File: src/rtl/mult_div_ctrl.sv
// mult_div_ctrl: iterative multiply/divide controller.
// Multiply is shift-add, divide is restoring division, both one bit per cycle
// over DATA_W iterations, result presented on hi/lo with a one-cycle done pulse.
// Optional feature: define MULT_DIV_SIGNED_EN to treat a/b as two's complement
// (magnitudes are iterated, signs are applied to the final result).
module mult_div_ctrl #(
  parameter int DATA_W = 32
) (
  input  logic              clk,
  input  logic              reset,
  input  logic              start_mult,
  input  logic              start_div,
  input  logic [DATA_W-1:0] a,
  input  logic [DATA_W-1:0] b,
  output logic [DATA_W-1:0] hi,
  output logic [DATA_W-1:0] lo,
  output logic              busy,
  output logic              done,
  output logic              div_zero,
  output logic              MDControl
);

  localparam logic [1:0] S_IDLE = 2'd0;
  localparam logic [1:0] S_MULT = 2'd1;
  localparam logic [1:0] S_DIV  = 2'd2;
  localparam logic [1:0] S_DONE = 2'd3;

  localparam logic [5:0] ITER = 6'(DATA_W);

  logic [1:0]        state;
  logic [5:0]        count;
  // work_hi: partial product upper word / partial remainder
  // work_lo: multiplier being shifted out / dividend shifting into quotient
  logic [DATA_W-1:0] work_hi;
  logic [DATA_W-1:0] work_lo;
  logic [DATA_W-1:0] opnd;

  logic [DATA_W-1:0] a_mag;
  logic [DATA_W-1:0] b_mag;
  logic [DATA_W:0]   mul_sum;
  logic [DATA_W:0]   div_shift;
  logic [DATA_W:0]   div_trial;
  logic              div_ge;
  logic [DATA_W-1:0] step_hi;
  logic [DATA_W-1:0] step_lo;
  logic [DATA_W-1:0] res_hi;
  logic [DATA_W-1:0] res_lo;
  logic              last_iter;
  logic              div_by_zero;

`ifdef MULT_DIV_SIGNED_EN
  logic sign_a;
  logic sign_b;

  assign a_mag = a[DATA_W-1] ? -a : a;
  assign b_mag = b[DATA_W-1] ? -b : b;
`else
  assign a_mag = a;
  assign b_mag = b;
`endif

  assign busy        = (state == S_MULT) || (state == S_DIV);
  assign done        = (state == S_DONE);
  assign last_iter   = (count == 6'd1);
  assign div_by_zero = (opnd == '0);

  // One iteration step of either algorithm plus the final (sign-corrected) result.
  always_comb begin
    // NOTE: every variable gets a default at the top so no path can infer a latch.
    mul_sum   = {1'b0, work_hi} + (work_lo[0] ? {1'b0, opnd} : '0);
    div_shift = {work_hi, work_lo[DATA_W-1]};
    div_trial = div_shift - {1'b0, opnd};
    // Partial remainder is always below the divisor, so the top bit is a clean borrow flag.
    div_ge    = ~div_trial[DATA_W];

    if (state == S_MULT) begin
      step_hi = mul_sum[DATA_W:1];
      step_lo = {mul_sum[0], work_lo[DATA_W-1:1]};
    end else begin
      step_hi = div_ge ? div_trial[DATA_W-1:0] : div_shift[DATA_W-1:0];
      step_lo = {work_lo[DATA_W-2:0], div_ge};
    end

    res_hi = step_hi;
    res_lo = step_lo;
    if (state == S_DIV && div_by_zero) begin
      // Divide by zero: remainder reports the dividend, quotient saturates to all ones.
      res_hi = work_lo;
      res_lo = '1;
    end

`ifdef MULT_DIV_SIGNED_EN
    if (state == S_MULT) begin
      if (sign_a ^ sign_b) {res_hi, res_lo} = -{step_hi, step_lo};
    end else if (div_by_zero) begin
      if (sign_a) res_hi = -work_lo;
    end else begin
      if (sign_a ^ sign_b) res_lo = -step_lo;
      if (sign_a)          res_hi = -step_hi;
    end
`endif
  end

  // Control FSM, iteration datapath and registered result outputs.
  always_ff @(posedge clk) begin
    // NOTE: sequential state uses non-blocking assignments so all registers update together.
    if (reset) begin
      // NOTE: the working registers are cleared too, so a discarded operation leaves nothing behind.
      state     <= S_IDLE;
      count     <= '0;
      work_hi   <= '0;
      work_lo   <= '0;
      opnd      <= '0;
      hi        <= '0;
      lo        <= '0;
      div_zero  <= 1'b0;
      MDControl <= 1'b0;
`ifdef MULT_DIV_SIGNED_EN
      sign_a    <= 1'b0;
      sign_b    <= 1'b0;
`endif
    end else begin
      case (state)
        S_IDLE: begin
          if (start_mult || start_div) begin
            // start_mult wins a collision; the divide request is dropped.
            state     <= start_mult ? S_MULT : S_DIV;
            MDControl <= ~start_mult;
            div_zero  <= 1'b0;
            count     <= ITER;
            work_hi   <= '0;
            work_lo   <= a_mag;
            opnd      <= b_mag;
`ifdef MULT_DIV_SIGNED_EN
            sign_a    <= a[DATA_W-1];
            sign_b    <= b[DATA_W-1];
`endif
          end
        end

        S_MULT: begin
          work_hi <= step_hi;
          work_lo <= step_lo;
          count   <= count - 6'd1;
          if (last_iter) begin
            hi    <= res_hi;
            lo    <= res_lo;
            state <= S_DONE;
          end
        end

        S_DIV: begin
          if (div_by_zero) begin
            hi       <= res_hi;
            lo       <= res_lo;
            div_zero <= 1'b1;
            count    <= '0;
            state    <= S_DONE;
          end else begin
            work_hi <= step_hi;
            work_lo <= step_lo;
            count   <= count - 6'd1;
            if (last_iter) begin
              hi    <= res_hi;
              lo    <= res_lo;
              state <= S_DONE;
            end
          end
        end

        S_DONE: state <= S_IDLE;

        default: state <= S_IDLE;
      endcase
    end
  end

endmodule
File: config.mk
export PLATFORM = ihp-sg13g2
export DESIGN_NAME = mult_div_ctrl
export DESIGN_NICKNAME = d
export VERILOG_FILES = /design/src/rtl/mult_div_ctrl.sv
export SDC_FILE = /design/constraint.sdc
export NUM_CORES = 1
export LEC_CHECK = 0
export BUFFER_PORTS_ARGS = -buffer_cell sg13g2_buf_2
export CAP_MARGIN = 20
export CELL_PAD_IN_SITES_DETAIL_PLACEMENT = 1
export CELL_PAD_IN_SITES_GLOBAL_PLACEMENT = 1
export CORE_MARGIN = 35
export CORE_UTILIZATION = 40
export DETAILED_ROUTE_END_ITERATION = 10
export PLACE_DENSITY = 0.73
export SLEW_MARGIN = 0
export SYNTH_ARGS = -nofsm -noshare
export SYNTH_HDL_FRONTEND = slang
export SYNTH_SLANG_ARGS = --single-unit
File: constraint.sdc
create_clock -name clk -period 4.85 [get_ports clk]
set_input_delay 0.2425 -clock clk [delete_from_list [all_inputs] [get_ports clk]]
set_output_delay 0.2425 -clock clk [all_outputs]
set_load 0.05 [all_outputs]
==> flow_metrics.py, run 1 <==
metrics = {
    "run_status": {
        "run_status": "complete, but fails checks",
        "violations": "max-fanout violations",
    },
    "timing": {
        "skew_ns": 0.0247,
        "final.period_utilization_pct": 71.5,
        "drv_fanout": 1,
        "setup_repair_after_global_routing_missed_its_margin": "no",
        "finalSetupTns_ns": 0,
        "timing.final.setup_violations": 0,
        "postLayoutSetupSlackWorst_ns": 1.38,
        "report.final.slew_viol_count": 0,
        "hold_violations": 0,
        "worst-slew-pin-transition_ns": 0.533,
        "post-route-min-period_ns": 3.47,
        "max_clock_freq_mhz": 288,
        "timing.slew.headroom_pct": 78.7,
    },
    "synthesis": {
        "synthesis.area_sq_um": 24700,
        "synth_commonest_cells": "nand2_1, o21ai_1, a21oi_1",
        "yosysWarningCount": 1,
        "post-synth-top-count-cell": "nand2_1",
        "yosys.area.top_type": "dfrbpq_1",
        "synth_cell_type_count": 35,
        "synth_top_area_share_pct": 33.8,
        "ys_ff_latch": 170,
        "synth.yosys.seq_area_share_pct": 33.8,
        "synth.avg_cell_area_sq_um": 12.8,
        "synth_flop_cell": "dfrbpq_1",
        "synth_area_leaders": "dfrbpq_1, o21ai_1, a21oi_1, nand2_1, buf_1",
        "synthesis.instances": 1930,
    },
    "global_routing": {
        "grt_pass1_wl_um": 112000,
        "grtUsageTotal_pct": 9.44,
        "grt_max_degree": 17,
        "globalRoute.totalOverflow": 0,
        "first_global_vias": 15000,
        "antenna_violations_before_repair": 0,
    },
    "final_layout": {
        "layout.area.seq_sq_um": 8330,
        "antenna-diode-count": 0,
        "areaGrowthSynthToFinish_pct": 14.5,
        "layout-drive-gt1-share_pct": 8.58,
        "final_core_utilization_pct": 47.0,
        "area_used_by_multi_input_combinational_logic_sq_um": 14000,
        "fill_cells": 4457,
        "final_cell_count_no_fill": 2262,
        "final_net_count": 2322,
    },
    "power_and_ir_drop": {
        "power_density_of_the_placed_cells_nw_per_um2": 187,
        "irDropWorstVdd_mv": 3.74,
        "static-leakage-power_nw": 1890,
    },
    "drt": {
        "routed_wl_um": 75100,
        "drt_iter0_markers": 821,
        "drc": 0,
        "drt-wirelength-per-cell_um": 33.2,
        "drt_pre_antenna_iters": 5,
        "detailroute.via_count": 14500,
        "vias_per_inst": 6.41,
        "ant_nets": 0,
    },
    "critical_path": {
        "cp.arrival_ns": 3.71,
        "crit_start": "opnd[19]",
        "endpoint_kind": "register",
        "path_max_fanout": 8,
        "worst_path_largest_cell_delay_ns": 0.38,
        "cpLargestDelayFamily": "compound AO/OA/AOI/OAI gates",
        "critical_path_cell_count": 16,
        "crit_required_ns": 5.10,
        "r2r.worst_path.cells": 16,
        "worstSetupPathType": "reg -> reg",
        "worstReg2RegStart": "opnd[19]",
        "worstSetupStartpointType": "register",
        "regToRegEndpoint": "hi[15]",
        "timing.critical_path.to": "hi[15]",
        "rrSetupSlack_ns": 1.38,
        "critical_path.most_common_cell": "o21ai_1",
        "worst-path-buf-inv": 4,
        "slowest_stage": "or4_1",
        "crit_chain": "buf_1, inv_1, a221oi_1, a22oi_1, a221oi_1, nand3_1, a22oi_1, o21ai_1, o21ai_1, a221oi_1, or4_1, buf_1, buf_1, o21ai_1, mux2_1, o21ai_1",
    },
    "floorplanning": {
        "ioPinCount": 136,
        "floorplan.die_area_sq_um": 101000,
        "starting_density_pct": 41.1,
        "rows": 64,
        "tapCellCount": 0,
        "floorplan.die.width_um": 318,
        "floorplan.core_area_sq_um": 60000,
        "dieHeight_um": 318,
    },
    "clock_network": {
        "buffer_type_at_the_clock_tree_root": "buf_8",
        "cts_tree": "built",
        "tritoncts_num_sinks": 170,
        "postCtsSetupRepairBufs": 0,
        "cts_htree_levels": 5,
        "cts-root-to-sink-buffers": 3,
        "cts.reportedPaths.clkPinSlew_ns": 0.03,
        "clkLatencyLatePin_ns": 0.39,
        "cts_inserted_buffers": 49,
        "cts.repair.resized": 0,
    },
    "placement": {
        "hpwlAfterDp_um": 61800,
        "placed_instance_count": 2194,
        "pre_cts_ws_ns": 1.46,
        "portBuffers": 135,
        "gp_congestion": 0.533,
    },
    "flow_run": {
        "drv_cap": 0,
    },
    "hold_path": {
        "holdCritPathClass": "in -> reg",
    },
}
## repair_timing
action / in CTS / in global routing
endpoints found under the setup margin: 0 / 0
hold endpoints to repair: 4 / 5
hold buffers: 4 / 5
## layout make-up
type / count / area share [%]
clock buffer: 49 / 5.33
clock inverter: 10 / 0.193
inverter: 65 / 1.25
multi-input combinational: 1463 / 49.6
sequential: 170 / 29.5
tie: 170 / 4.37
timing repair buffer: 335 / 9.77
## sequential cells by signal, summed over array words and instances, names as in the netlist
| register | flops |
|---|---|
| MDControl | 1 |
| count | 6 |
| div_zero | 1 |
| hi | 32 |
| lo | 32 |
| opnd | 32 |
| state | 2 |
| work_hi | 32 |
| work_lo | 32 |
## cells by family after synthesis
| family | synth area share (%) |
|---|---|
| compound gates | 25.1 |
| xor+xnor | 6.06 |
| mux | 0.515 |
| other cells | 0.0294 |
| buf+inv | 9.40 |
| flops | 33.8 |
| simple gates | 25.1 |
## placed cells by master, fill, tap and decap left out, types with 22 or more instances in the layout
cell / synthesis / layout
a22oi_1: 93 / 93
or2_1: 22 / 22
and2_1: 53 / 53
dfrbpq_1: 170 / 170
nand2b_1: 49 / 49
nor3_1: 42 / 42
inv_1: 65 / 75
nand3_1: 51 / 51
a21o_1: 47 / 47
buf_8: 6 / 33
buf_2: 40 / 135
nor2b_1: 38 / 38
o21ai_1: 231 / 231
xnor2_1: 82 / 82
nor2_1: 149 / 149
nand2_1: 238 / 238
nor4_1: 22 / 22
a221oi_1: 30 / 30
tiehi: 1 / 170
buf_1: 173 / 191
a21oi_1: 222 / 222
## worst min path at each step
stage	startpoint	end	slack [ns]	depth (start not counted)
global route	b[6]	opnd[6]	0.008	3
CTS	b[9]	opnd[9]	0.0005	3
finish	b[6]	opnd[6]	0.03	3
global placement	MDControl	MDControl	0.28	2
detailed placement	opnd[6]	opnd[6]	0.29	2
floorplan	count[3]	count[3]	0.29	2
## worst register-to-register path, stage delays in order (launching register included)
cell and delay, ns:
dfrbpq_1 0.25, buf_1 0.19, inv_1 0.11, a221oi_1 0.19
a22oi_1 0.12, a221oi_1 0.16, nand3_1 0.13, a22oi_1 0.28
o21ai_1 0.20, o21ai_1 0.34, a221oi_1 0.19, or4_1 0.38
buf_1 0.17, buf_1 0.18, o21ai_1 0.16, mux2_1 0.21
o21ai_1 0.09
## per-stage QoR
step	instance area, sq um	hold slack (ns)	total power [mW]
3_5_place_dp	26500	0.292	3.76
4_1_cts	28200	0.000517	5.26
5_1_grt	28200	0.00834	5.52
2_1_floorplan	25900	0.292	3.32
6_report	28200	0.0294	5.27
3_3_place_gp	26500	0.279	3.71
## layer usage
metal / global-route usage, % / wire [um]
Metal5: 0 / 49
Metal4: 0.318 / 2690
Metal3: 15.4 / 33600
Metal2: 22.7 / 38700
## where the power goes
| group | switching, mW | internal, mW |
|---|---|---|
| combinational | 1.05 | 0.532 |
| sequential | 0.123 | 2.07 |
| clock | 0.509 | 0.986 |
Note: power is estimated with default switching activity, not from simulation.
==> run 2: changes to the inputs <==
--- a/config.mk
+++ b/config.mk
@@ -5,6 +5,7 @@
 export SDC_FILE = /design/constraint.sdc
 export NUM_CORES = 1
 export LEC_CHECK = 0
+export ABC_AREA = 1
 export BUFFER_PORTS_ARGS = -buffer_cell sg13g2_buf_2
 export CAP_MARGIN = 20
 export CELL_PAD_IN_SITES_DETAIL_PLACEMENT = 1
==> constraint.sdc (replaced) <==
create_clock -name clk -period 3.2 [get_ports clk]
set_input_delay 0.16 -clock clk [delete_from_list [all_inputs] [get_ports clk]]
set_output_delay 0.16 -clock clk [all_outputs]
set_load 0.05 [all_outputs]
==> run 2 against run 1 <==
  * Setup slack worse by 2.7 ns
  * The run ends with max-fanout violations, negative setup slack unresolved
  * Register-to-register slack lost 2.7 ns
  * Clock-buffer cell count unchanged
  * Core utilization increased by 14 points
  * Clock skew fell by 0.0021 ns
  * Clock power is 58% higher
  * Synthesized cell count down 15%
  * Cell area is 14% higher
  * Critical path type unchanged
  * Non-clock buffer count rose by 675
==> flow_metrics.py, run 2 <==
metrics = {
    "run_status": {
        "run_status": "complete, but fails checks",
        "violations": "max-fanout violations, negative setup slack",
    },
    "floorplanning": {
        "tapCellCount": 0,
        "dieHeight_um": 303,
        "floorplan.die.width_um": 303,
        "rows": 60,
        "floorplan.die_area_sq_um": 92000,
        "ioPinCount": 136,
        "starting_density_pct": 41.2,
        "floorplan.core_area_sq_um": 52800,
    },
    "synthesis": {
        "yosys.area.top_type": "dfrbpq_1",
        "ys_ff_latch": 170,
        "synth_flop_cell": "dfrbpq_1",
        "synth_top_area_share_pct": 38.3,
        "synth_commonest_cells": "a21oi_1, nand2_1, o21ai_1",
        "post-synth-top-count-cell": "a21oi_1",
        "synth_area_leaders": "dfrbpq_1, a21oi_1, o21ai_1, nand2_1, a22oi_1",
        "synth_cell_type_count": 33,
        "synthesis.instances": 1636,
        "synth.yosys.seq_area_share_pct": 38.3,
        "synthesis.area_sq_um": 21800,
        "synth.avg_cell_area_sq_um": 13.3,
        "yosysWarningCount": 1,
    },
    "drt": {
        "drt-wirelength-per-cell_um": 38.7,
        "detailroute.via_count": 18500,
        "routed_wl_um": 107000,
        "drt_iter0_markers": 2091,
        "vias_per_inst": 6.70,
        "drc": 0,
        "ant_nets": 0,
        "drt_pre_antenna_iters": 5,
    },
    "clock_network": {
        "cts-root-to-sink-buffers": 3,
        "tritoncts_num_sinks": 170,
        "cts_tree": "built",
        "cts_inserted_buffers": 49,
        "buffer_type_at_the_clock_tree_root": "buf_8",
        "cts_htree_levels": 5,
        "cts.reportedPaths.clkPinSlew_ns": 0.04,
        "clkLatencyLatePin_ns": 0.40,
    },
    "global_routing": {
        "antenna_violations_before_repair": 0,
        "grt_max_degree": 17,
        "globalRoute.totalOverflow": 0,
        "grt_pass1_wl_um": 147000,
        "grtUsageTotal_pct": 14.1,
        "first_global_vias": 18000,
    },
    "hold_path": {
        "holdCritPathClass": "in -> reg",
    },
    "power_and_ir_drop": {
        "power_density_of_the_placed_cells_nw_per_um2": 263,
        "seqPwrFrac_pct": 39.0,
        "p_sw_mw": 2.79,
        "power.share.clock_pct": 28.0,
        "pwr-share-comb_pct": 33.1,
        "irDropWorstVdd_mv": 10.7,
        "static-leakage-power_nw": 1140,
        "power.switching_fraction_pct": 32.9,
        "p_int_mw": 5.69,
    },
    "final_layout": {
        "layout-drive-gt1-share_pct": 17.7,
        "fill_cells": 3969,
        "final_cell_count_no_fill": 2765,
        "layout.cells.most_common_list": "buf_1, a21oi_1, o21ai_1",
        "final_net_count": 2825,
        "antenna-diode-count": 0,
        "final_design_area_no_fill_sq_um": 32300,
        "final_core_utilization_pct": 61.1,
        "layout.cells.most_common": "buf_1",
        "areaGrowthSynthToFinish_pct": 48.3,
    },
    "placement": {
        "portBuffers": 135,
        "placed_instance_count": 2094,
        "pre_cts_ws_ns": -0.259,
        "hpwlAfterDp_um": 48600,
        "gp_congestion": 0.531,
        "detailed_place.area_sq_um": 24800,
    },
    "timing": {
        "worst-slew-pin-transition_ns": 0.669,
        "setup_repair_after_global_routing_missed_its_margin": "yes",
        "final.period_utilization_pct": 141,
        "postLayoutSetupSlackWorst_ns": -1.31,
        "report.final.slew_viol_count": 0,
        "hold_violations": 0,
        "timing.final.setup_violations": 66,
        "drv_fanout": 1,
        "timing.slew.headroom_pct": 73.3,
        "max_clock_freq_mhz": 222,
        "skew_ns": 0.0226,
        "post-route-min-period_ns": 4.51,
        "finalSetupTns_ns": -65.38,
    },
    "critical_path": {
        "slowest_stage": "dfrbpq_2",
        "worstSetupPathType": "reg -> reg",
        "cp.arrival_ns": 4.78,
        "crit_required_ns": 3.47,
        "endpoint_kind": "register",
        "worstSetupStartpointType": "register",
        "worst_path_largest_cell_delay_ns": 0.21,
        "path_max_fanout": 5,
        "critical_path.most_common_cell": "buf_1",
    },
    "flow_run": {
        "drv_cap": 0,
    },
}
run 2: changes by cell type in the layout (fill, tap and decap cells not counted), sizes merged, moves of 21 or more:
cell,delta
inv,+91
a221oi,-29
a21oi,+65
buf,+625
xnor2,-51
dlygate4sd3,+50
and2,-52
a21o,-21
nor2,-71
nand2,+41
o21ai,-48
or2,-22
nand3,+41
run 2: layer usage:
metal	routed length [um]	vias to the layer above	track usage, %
Metal1	-	7751	-
Metal2	46200	8777	33.1
Metal3	38900	1907	18.1
Metal4	21500	99	7.45
Metal5	492	-	0
run 2: path summary, 6_finish.rpt:
path	cells past startpoint	end	slack, ns	startpoint
worst min-delay path	3	work_lo[31]	0.03	a[31]
worst min register to register	2	MDControl	0.31	MDControl
worst max register to register	47	hi[13]	-1.31	work_lo[0]
worst max-delay path	47	hi[13]	-1.31	work_lo[0]
run 2: repair_timing:
action	in CTS	in global routing
gates resized for setup	46	153
hold buffers	58	1
setup buffers	598	118
setup endpoints to repair	66	66
pin swaps	40	71
endpoints found under the hold margin	60	1
run 2: critical path: cells and delay by family (launching register included):
| kind | cells | cell delay, ns |
|---|---|---|
| and+or+nand+nor | 18 | 1.75 |
| DFF | 1 | 0.21 |
| buffers and inverters | 26 | 2.11 |
| AOI/OAI and AO/OA | 3 | 0.29 |
run 2: cells by family after synthesis:
family	Yosys count	synth area share, %
and+or+nand+nor	581	22.5
DFF	170	38.3
buffers and inverters	265	10.9
other	1	0.0334
AOI/OAI and AO/OA	577	25.5
xor gates and xnor gates	42	2.80
run 2: power groups by stage:
| stage | Combinational [mW] | Sequential [mW] | Clock, mW |
|---|---|---|---|
| after floorplan | 1.07 | 3.34 | 0 |
| after global routing | 2.93 | 3.32 | 2.45 |
| after detailed placement | 1.60 | 3.30 | 0 |
| after global placement | 1.56 | 3.29 | 0 |
| final | 2.80 | 3.31 | 2.37 |
| after CTS | 2.18 | 3.28 | 2.29 |
run 2: layout make-up:
cell class | count | area (sq um) | share of cell area [%]
timing repair buffer | 1010 | 8580 | 26.6
clock inverter | 10 | 54.4 | 0.169
sequential | 170 | 8340 | 25.9
inverter | 156 | 934 | 2.90
clock buffer | 49 | 1500 | 4.66
multi-input combinational | 1200 | 11600 | 36.0
tie | 170 | 1230 | 3.82
run 2: stage by stage:
step | power (mW) | hold WS, ns
final | 8.48 | 0.0301
after global routing | 8.70 | 0.0150
after CTS | 7.75 | 0.00266
after detailed placement | 4.90 | 0.302
after global placement | 4.85 | 0.293
after floorplan | 4.42 | 0.276
